**src/rtl/seq_pattern_gen.sv**
```systemverilog
// Serial MSB-first pattern generator with repeat and gap. The first bit is on x one cycle after start.
// No backpressure: bits stream one per clock. start is taken only while idle, and abort drops the transfer.
module seq_pattern_gen #(
    parameter int WIDTH = 8,
    parameter int LW    = $clog2(WIDTH + 1),
    parameter int REP_W = 4,
    parameter int GAP_W = 4
) (
    input  logic             clk,
    input  logic             reset,
    input  logic             start,
    input  logic             abort,
    input  logic [WIDTH-1:0] pattern,
    input  logic [LW-1:0]    nbits,
    input  logic [REP_W-1:0] reps,
    input  logic [GAP_W-1:0] gap,
    output logic             x,
    output logic             valid,
    output logic             busy,
    output logic             done,
    output logic             err
);
    localparam int IW = (WIDTH > 1) ? $clog2(WIDTH) : 1;
    localparam logic [LW-1:0] NMAX = LW'(WIDTH);

    typedef enum logic [1:0] {IDLE, SHIFT, GAP, DONE} state_t;

    state_t           state;
    logic [WIDTH-1:0] pat;
    logic [IW-1:0]    last;
    logic [IW-1:0]    idx;
    logic [REP_W-1:0] frm;
    logic [GAP_W-1:0] gap_len;
    logic [GAP_W-1:0] gcnt;

    logic [LW-1:0] nm1;
    logic          nb_ok;
    assign nm1   = nbits - LW'(1);
    assign nb_ok = (nbits != '0) && (nbits <= NMAX);

    // idx always names the bit currently on x, so the first bit is driven at the start edge.
    always_ff @(posedge clk) begin
        if (reset) begin
            state   <= IDLE;
            pat     <= '0;
            last    <= '0;
            idx     <= '0;
            frm     <= '0;
            gap_len <= '0;
            gcnt    <= '0;
            x       <= 1'b0;
            valid   <= 1'b0;
            busy    <= 1'b0;
            done    <= 1'b0;
            err     <= 1'b0;
        end else begin
            done <= 1'b0;
            err  <= 1'b0;
            if (abort && state != IDLE) begin
                state <= IDLE;
                x     <= 1'b0;
                valid <= 1'b0;
                busy  <= 1'b0;
            end else begin
                case (state)
                    IDLE: begin
                        if (start) begin
                            if (nb_ok) begin
                                pat     <= pattern;
                                last    <= nm1[IW-1:0];
                                idx     <= nm1[IW-1:0];
                                frm     <= reps;
                                gap_len <= gap;
                                x       <= pattern[nm1[IW-1:0]];
                                valid   <= 1'b1;
                                busy    <= 1'b1;
                                state   <= SHIFT;
                            end else begin
                                err <= 1'b1;
                            end
                        end
                    end
                    SHIFT: begin
                        if (idx != '0) begin
                            idx <= idx - IW'(1);
                            x   <= pat[idx - IW'(1)];
                        end else if (frm != '0) begin
                            frm <= frm - REP_W'(1);
                            if (gap_len != '0) begin
                                gcnt  <= gap_len;
                                x     <= 1'b0;
                                valid <= 1'b0;
                                state <= GAP;
                            end else begin
                                idx <= last;
                                x   <= pat[last];
                            end
                        end else begin
                            x     <= 1'b0;
                            valid <= 1'b0;
                            done  <= 1'b1;
                            state <= DONE;
                        end
                    end
                    GAP: begin
                        if (gcnt == GAP_W'(1)) begin
                            idx   <= last;
                            x     <= pat[last];
                            valid <= 1'b1;
                            state <= SHIFT;
                        end else begin
                            gcnt <= gcnt - GAP_W'(1);
                        end
                    end
                    DONE: begin
                        busy  <= 1'b0;
                        state <= IDLE;
                    end
                    default: state <= IDLE;
                endcase
            end
        end
    end
endmodule

```
**config.mk**
```make
export PLATFORM = ihp-sg13g2
export DESIGN_NAME = seq_pattern_gen
export DESIGN_NICKNAME = d
export VERILOG_FILES = /design/src/rtl/seq_pattern_gen.sv
export SDC_FILE = /design/constraint.sdc
export NUM_CORES = 1
export LEC_CHECK = 0
export BUFFER_PORTS_ARGS = -buffer_cell sg13g2_buf_4
export CAP_MARGIN = 20
export CELL_PAD_IN_SITES_DETAIL_PLACEMENT = 0
export CELL_PAD_IN_SITES_GLOBAL_PLACEMENT = 1
export CORE_ASPECT_RATIO = 1.1
export CORE_MARGIN = 24
export CORE_UTILIZATION = 46
export CTS_CLUSTER_SIZE = 7
export DETAILED_ROUTE_END_ITERATION = 8
export PLACE_DENSITY = 0.84
export SLEW_MARGIN = 15
export SYNTH_ARGS = -nofsm -noshare
export SYNTH_HDL_FRONTEND = slang
export SYNTH_SLANG_ARGS = --single-unit
```
**constraint.sdc**
```tcl
create_clock -name clk -period 1.5 [get_ports clk]
set_input_delay 0.3 -clock clk [delete_from_list [all_inputs] [get_ports clk]]
set_output_delay 0.3 -clock clk [all_outputs]
set_load 0.005 [all_outputs]
```
* Yosys cells after proc, flatten, opt, wreduce, memory -nomap -nowiden
Index checks and enable logic that the tools add are counted.
W data, S select, Z words.
** Word-level totals
- Register bits after elaboration :: 33
- Bits in latches :: 0
- Bits in writable memories :: 0
- ROM bits :: 0
- Logic and storage cells :: 108
- Memories :: 0
** Operators by class
- $add $sub $neg :: 4
- Multiply operators :: 0
- Divide/modulo/power cells :: 0
- $lt $le $gt $ge :: 4
- Equality and inequality tests :: 14
- Shift operators :: 0
- Mux-type cells :: 47
- Bitwise logic cells :: 4
- Reduce and logical (&&, ||, !) cells :: 23
** Operators with widths (count)
- $mux W4 :: 8
- $mux W3 :: 6
- $reduce_and A6 Y1 :: 3
- $mux W1 :: 17
- $pmux W4 S2 :: 2
- $ne A2 B2 Y1 const B :: 7
- $lt A3 B4 Y1 const B :: 3
- $mux W2 :: 6
- $reduce_bool A4 Y1 :: 3
- $bmux W1 S3 :: 3
- $ne A3 B3 Y1 const B :: 3
- $pmux W3 S3 :: 1
- $pmux W2 S4 :: 1
- $reduce_and A4 Y1 :: 2
- $reduce_bool A2 Y1 :: 4
- $reduce_or A4 Y1 :: 2
- $sub A4 B1 Y4 const B :: 2
- $reduce_and A7 Y1 :: 1
- $pmux W1 S3 :: 2
- $reduce_bool A3 Y1 :: 2
- $sub A3 B1 Y3 const B :: 2
- $reduce_and A5 Y1 :: 1
- $eq A2 B2 Y1 const B :: 2
- $eq A4 B1 Y1 const B :: 1
- 8 further kinds :: 12

* Depth between registers and ports, before layout
Gate-level depths: netlist of the first run.
- Depth after elaboration :: 6
- Gate-level depth with buffers :: 8

* Least setup slack after synthesis of the first run
No wires, ideal clock.
- Path type :: in2reg
- From :: in nbits[0]
- To :: reg idx[0]
- Library setup time :: 0.122 ns
- Data arrival time :: 1.171 ns
- Path slack :: 0.208 ns
- Cell stages on the path :: 7
- Buffers on the path :: 2
- Cell sequence :: buf_16 -> nor3_2 -> xnor2_1 -> and2_1 -> buf_8 -> o21ai_1 -> mux2_1
** Between the ends
- Word-level cells in the longest chain between the ends :: 4
- Elaborated cells on any way between the ends :: 9
- Those cells by class :: add/sub: 1; order compare: 1; eq/ne: 1; mux: 3; reduce/logical: 3
** RTL lines
- start: declaration :: line 14 : input logic [LW-1:0] nbits,
- $le A4 B4 Y1, or another cell as far along :: line 39 : assign nb_ok = (nbits != '0) && (nbits <= NMAX);
- $logic_and A1 B1 Y1 / $mux W3 (equally long branches) :: line 39, 68
- $ne A2 B2 Y1 (no line) / $mux W3 (equally long branches)
- $reduce_and A7 Y1 (no line) / $pmux W3 S3 (equally long branches)
- end signal: assignment :: line 71 : idx <= nm1[IW-1:0];
- end signal: assignment :: line 85 : idx <= idx - IW'(1);
- end signal: assignment :: line 95 : idx <= last;
- end: declaration :: line 31 : logic [IW-1:0] idx;
Several ways; a longest one is shown, not always the timed one. The select of a mux whose other input is x is not followed.
A chain may end at the register's enable or synchronous reset.

* Worst setup path after layout of the first run
- From :: reg idx[1]
- To :: reg frm[0]
** Between the ends
- Word-level cells in the longest chain between the ends :: 3
** RTL lines
- $reduce_bool A3 Y1 :: line 84 : if (idx != '0) begin
- $ne A2 B2 Y1 (no line)
- $reduce_and A6 Y1 (no line)
- end signal: assignment :: line 72 : frm <= reps;
- end signal: assignment :: line 88 : frm <= frm - REP_W'(1);
- end: declaration :: line 32 : logic [REP_W-1:0] frm;
No other way between the ends.

==> results of run 1 <==
worst min-delay path: cells and delay by family:
family	cells	cell delay, ns
buffers and inverters	1	0.06
AO/OA/AOI/OAI	1	0.05
AND/OR/NAND/NOR	1	0.03
routing by layer:
| metal | vias up | global-route usage [%] |
|---|---|---|
| Metal1 | 1017 | - |
| Metal2 | 848 | 13.4 |
| Metal3 | 35 | 9.10 |
| Metal4 | 0 | 0.318 |
| Metal5 | - | 0 |
kinds of logic after synthesis:
logic type | count (synthesis) | synth area share, %
AO/OA/AOI/OAI | 71 | 19.0
XOR/XNOR | 2 | 0.766
buffers and inverters | 21 | 6.22
flip-flops | 33 | 42.7
multiplexers | 11 | 7.90
other | 1 | 0.191
AND/OR/NAND/NOR | 103 | 23.2
synth_stat cells:
library cell | instances | share of area, %
mux4_1 | 5 | 5.0
or2_2 | 1 | 0.29
xnor2_1 | 1 | 0.38
a21oi_1 | 30 | 7.2
tiehi | 1 | 0.19
nor2b_2 | 1 | 0.34
buf_2 | 2 | 0.48
mux2_1 | 6 | 2.9
or3_1 | 1 | 0.34
buf_16 | 1 | 1.2
inv_1 | 8 | 1.1
and2_1 | 3 | 0.72
nand3_1 | 3 | 0.72
nand3b_1 | 1 | 0.34
nor3_1 | 9 | 2.2
nand2_2 | 1 | 0.29
nand2b_1 | 12 | 2.9
o21ai_1 | 23 | 5.5
dfrbpq_1 | 33 | 43
or4_2 | 1 | 0.43
dlygate4sd2_1 | 1 | 0.38
a221oi_1 | 10 | 3.8
buf_1 | 6 | 1.1
nor2_1 | 15 | 2.9
a22oi_1 | 3 | 0.86
nor4_1 | 3 | 0.86
buf_8 | 3 | 1.9
or2_1 | 4 | 0.96
a21o_1 | 5 | 1.7
xor2_1 | 1 | 0.38
nor2b_1 | 8 | 1.9
nand2_1 | 38 | 7.3
nor3_2 | 2 | 0.86
state kept, by name (all words and copies together) (netlist names):
signal   cells
idx          3
gcnt         4
last         3
busy         1
pat          8
err          1
frm          4
valid        1
state        2
x            1
done         1
gap_len      4
metrics by stage:
step                instance area [µm²]  instances
global route                       4570        327
global placement                   4400        311
detailed placement                 4400        311
CTS                                4570        327
floorplan                          4020        274
finish                             4570        327
layout make-up:
type | instances | area [µm²] | area share [%]
clock buffers | 9 | 131 | 2.86
clock inverters | 7 | 38.1 | 0.834
inverters | 8 | 43.5 | 0.954
multi-input cells | 187 | 1930 | 42.3
flip-flops and latches | 33 | 1620 | 35.4
tie cells | 33 | 240 | 5.24
repair buffers | 50 | 568 | 12.4
power groups by stage:
stage / Combinational [mW] / Clock (mW) / Sequential (mW)
after global routing: 1.20 / 0.508 / 1.58
final: 1.08 / 0.460 / 1.56
after CTS: 1.07 / 0.473 / 1.56
after global placement: 1.07 / 0 / 1.58
after floorplan: 0.832 / 0 / 1.52
after detailed placement: 1.06 / 0 / 1.57
final timing paths:
path | start | endpoint | cells after the start | slack (ns)
hold reg to reg | gcnt[3]$_SDFFE_PP0P_ | gcnt[3]$_SDFFE_PP0P_ | 2 | 0.30
hold / removal | gap[0] | gap_len[0]$_SDFFE_PP0P_ | 3 | 0.24
setup / recovery | idx[1]$_SDFFE_PP0P_ | frm[0]$_SDFFE_PP0P_ | 5 | 0.29
setup reg to reg | idx[1]$_SDFFE_PP0P_ | frm[0]$_SDFFE_PP0P_ | 5 | 0.29
==> results_dict.tcl, run 1 <==
set metrics [dict create \
    path_buf_inv 0 \
    switchingPower_uw 920 \
    leakage_nw 224 \
    worstPathMaxFanout 8 \
    track_usage_pct 5.58 \
    initial_core_util_pct 48.4 \
    crit_chain "or3_1 -> nor4_1 -> a21o_1 -> o21ai_1 -> a221oi_1" \
    sw_frac_of_total_pct 29.7 \
    pre_cts_ws_ns 0.0986 \
    drt-initial-drc-count 145 \
    totalWireLength_um 7300 \
    cts_resized 0 \
    die_area_um2 19300 \
    vias 1900 \
    drv_fanout 0 \
    ctsHoldBuffers 0 \
    std_cell_rows 24 \
    htree_levels 3 \
    final_core_util_pct 58.3 \
    dp.final_hpwl_um 5870 \
    outcome "finished clean" \
    clock_latency_ns 0.23 \
    hold_viol_final 0 \
    antenna_found_initial 0 \
    worstSetupStartpointType "register" \
    die_h_um 143 \
    max_slew_margin_pct 89.4 \
    critPathMaxStageDelay_ns 0.25 \
    synth_cells 242 \
    wire_per_inst_um 22.3 \
    highest_layer "Metal4" \
    cts.sinks 33 \
    seq_power_share_pct 50.4 \
    cts_tree "built" \
    peakVddDrop_v 0.00978 \
    slew_violations 0 \
    post-cts-setup-buffers 0 \
    hp-class "in2reg" \
    yosys_register_bits 33 \
    end_kind "register" \
    max_freq_mhz 824 \
    area_growth_pct 20.5 \
    yosysSeqAreaShare_pct 42.7 \
    drc 0 \
    p_per_area_nw_per_um2 678 \
    cp_top_family "simple AND/OR/NAND/NOR gates" \
    drtPass1Iterations 4 \
    io_buffers 28 \
    worstMarginPinSlew_ns 0.267 \
    grt_pass1_vias 2019 \
    layout_common_cells "nand2_1 (38), buf_4 (37), dfrbpq_1 (33), tiehi (33), a21oi_1 (30)" \
    power.total_mw 3.10 \
    critPathKind "reg2reg" \
    gp_congestion 0.503 \
    nets 346 \
    layout-drive-gt1-share_pct 13.5 \
    overflow 0 \
    fillers 449 \
    p_int_mw 2.18 \
    cts_root_buffer "buf_4" \
    vias_per_cell 5.81 \
    syn_area_um2 3790 \
    fin_skew_ns 0.00618 \
    fin_tns_setup_ns 0 \
    rsz0062_at_grt "no" \
    die_w_um 135 \
    cap_violations 0 \
    ctsLongestPathBuffers 2 \
    final_common_cell "nand2_1" \
    grt_max_degree 9 \
    wl_metal3_um 3330 \
    pwr-share-clk_pct 14.9 \
    wl_metal2_um 3760 \
    yosys_warnings 1 \
    io_pins 29 \
    min_period_over_period_pct 80.9 \
    grt_first_pass_wirelength_um 11800 \
    slowest_stage "dfrbpq_1" \
    coreArea_um2 7840 \
    routed-wl-metal4_um 205 \
    arrival_ns 1.31 \
    setup_viol 0 \
    cp.required_ns 1.59 \
    antenna_left 0 \
    post-route-worst-setup-slack_ns 0.286 \
    cts_buffers 9 \
    synth_area_per_cell_um2 15.7 \
    clk_pin_slew_ns 0.04 \
    taps 0 \
    synth_cell_types 33 \
    n_antenna_cell 0 \
    holdWs_ns 0.240 \
    power.combinational.fraction_pct 34.7 \
    fin_crit_ns 1.21 \
]
(Power assumes the default switching activity.)
==> run 2: changes to the inputs <==
ABC_AREA = 1   (was unset)
CORE_UTILIZATION = 44   (was 46)
clock period = 1.2 ns   (was 1.5 ns; I/O delays follow)
==> run 2 against run 1 <==
Effect of this change:
- count of clock-buffer cells in the layout unchanged
- clock power increased by 24%
- wire length grew 2.6%
- final cell count is 23% higher
- global-route usage is 0.18 points lower
- critical endpoint is now idx[2]$_SDFFE_PP0P_
- highest routed layer unchanged
==> results_dict.tcl, run 2 <==
set metrics [dict create \
    outcome "finished clean" \
    rsz0062_at_grt "yes" \
    worstSetupStartpointType "register" \
    wl_metal2_um 4120 \
    clk_pin_slew_ns 0.04 \
    grt_pass1_vias 2066 \
    drv_fanout 0 \
    overflow 0 \
    worstMarginPinSlew_ns 0.188 \
    cts_tree "built" \
    vias_per_cell 5.20 \
    n_antenna_cell 0 \
    taps 0 \
    hp-class "in2reg" \
    synth_cell_types 23 \
    stdcell_count 403 \
    drc 0 \
    antenna_found_initial 0 \
    die_h_um 145 \
    area_growth_pct 28.6 \
    max_slew_margin_pct 92.5 \
    leakage_nw 214 \
    dp.final_hpwl_um 6190 \
    wire_per_inst_um 18.6 \
    vias 2095 \
    drtPass1Iterations 4 \
    antenna_left 0 \
    gp_congestion 0.479 \
    io_buffers 28 \
    regMostFlops "pat" \
    p_per_area_nw_per_um2 890 \
    power.combinational.fraction_pct 40.0 \
    p_int_mw 2.90 \
    track_usage_pct 5.40 \
    initial_core_util_pct 46.9 \
    sw_frac_of_total_pct 32.3 \
    ys_top_cells_by_count "nand2_1 (56), a21oi_1 (38), inv_1 (37), nor2_1 (37), dfrbpq_1 (33)" \
    htree_levels 3 \
    slew_violations 0 \
    synth_area_leader_cell "dfrbpq_1" \
    critPathKind "reg2reg" \
    fin_skew_ns 0.00432 \
    end_kind "register" \
    io_pins 29 \
    yosysMostFrequentCell "nand2_1" \
    cap_violations 0 \
    cts_root_buffer "buf_4" \
    grt_first_pass_wirelength_um 12100 \
    layout-drive-gt1-share_pct 13.4 \
    nets 422 \
    fin_crit_ns 1.10 \
    pwr-share-clk_pct 13.3 \
    synth_ff_type "dfrbpq_1" \
    yosys_register_bits 33 \
    arrival_ns 1.20 \
    synth_cells 294 \
    drt-initial-drc-count 91 \
    switchingPower_mw 1.38 \
    synth_area_per_cell_um2 12.7 \
    clock_latency_ns 0.22 \
    dpl_cell_area_um2 4610 \
    design_area_um2 4810 \
    totalWireLength_um 7480 \
    worstPathMaxFanout 5 \
    path_buf_inv 3 \
    critPathMaxStageDelay_ns 0.24 \
    cts_buffers 9 \
    holdWs_ns 0.188 \
    crit_chain "nor2_2 -> buf_1 -> nor2_1 -> inv_1 -> nor2_1 -> inv_1 -> nand3_1 -> nand3_1 -> a21oi_1" \
    std_cell_rows 24 \
    yosys_warnings 1 \
    cp.required_ns 1.30 \
    netlist.area_leader.share_pct 43.2 \
    syn_area_um2 3740 \
    layout_common_cells "nand2_1 (54), inv_1 (43), buf_4 (40), a21oi_1 (38), buf_1 (36)" \
    seq_power_share_pct 46.7 \
    routed-wl-metal4_um 127 \
    setup_viol 0 \
    wl_metal3_um 3240 \
    cp_top_family "simple AND/OR/NAND/NOR gates" \
    die_w_um 136 \
    hold_viol_final 0 \
    cts.sinks 33 \
    final_common_cell "nand2_1" \
    yosysSeqAreaShare_pct 43.2 \
    min_period_over_period_pct 91.8 \
    peakVddDrop_v 0.00753 \
    slowest_stage "dfrbpq_1" \
    power.total_mw 4.28 \
    largest_register_ffs 8 \
    max_freq_mhz 908 \
    ctsLongestPathBuffers 2 \
    die_area_um2 19700 \
    place_inst 386 \
    coreArea_um2 7970 \
    synth_area_leaders "dfrbpq_1 (43%), nand2_1 (11%), a21oi_1 (9.2%)" \
    grt_max_degree 9 \
]
run 2: metal layers:
metal   vias up  GRT usage, %  part of all wire [%]
Metal5        -             0                     0
Metal1     1167             -                     -
Metal4        0             0                   1.7
Metal3       38          8.37                    43
Metal2      890          13.7                    55
run 2: stage by stage:
step,TNS (ns),worst slack [ns],util [%]
after floorplan,0,0.0581,-
after global placement,0,0.00908,57.8
after detailed placement,-0.103,-0.0252,57.8
after CTS,0,0.0272,60.1
after global routing,-0.0303,-0.0161,60.4
final,0,0.0981,60.4
run 2: area by class of cell:
type	instances	area (µm²)
fillers	476	3160
multi-input cells	215	1850
flip-flops and latches	33	1620
repair buffers	69	729
tie cells	33	240
inverters	37	203
clock buffers	9	131
clock inverters	7	38.1
run 2: path summary, 6_finish.rpt:
kind | start | cells after the start | to | slack, ns
min | reset | 2 | idx[2]$_SDFFE_PP0P_ | 0.19
max | state[1]$_SDFFE_PP0P_ | 9 | idx[2]$_SDFFE_PP0P_ | 0.1
max reg2reg | state[1]$_SDFFE_PP0P_ | 9 | idx[2]$_SDFFE_PP0P_ | 0.1
min reg2reg | gcnt[3]$_SDFFE_PP0P_ | 2 | gcnt[3]$_SDFFE_PP0P_ | 0.30
run 2: power groups by stage:
stage	Combinational (mW)	Sequential, mW	Clock [mW]
2_1_floorplan	1.08	2.01	0
3_3_place_gp	1.63	2.02	0
3_5_place_dp	1.64	2.02	0
4_1_cts	1.68	2.00	0.583
5_1_grt	1.93	2.03	0.632
6_report	1.71	2.00	0.569
run 2: repair_timing:
item                       4_1_cts  5_1_grt
hold buffers                     0        0
gates resized for setup          0        6
setup endpoints to repair        2       13
pin swaps                        1        0
setup buffers                    1        0
run 2: kinds of logic after synthesis:
family | Yosys count | synth area share (%)
other | 1 | 0.194
flip-flops | 33 | 43.2
AO/OA/AOI/OAI | 71 | 17.5
buffers and inverters | 45 | 7.57
AND/OR/NAND/NOR | 140 | 30.0
XOR/XNOR | 4 | 1.55
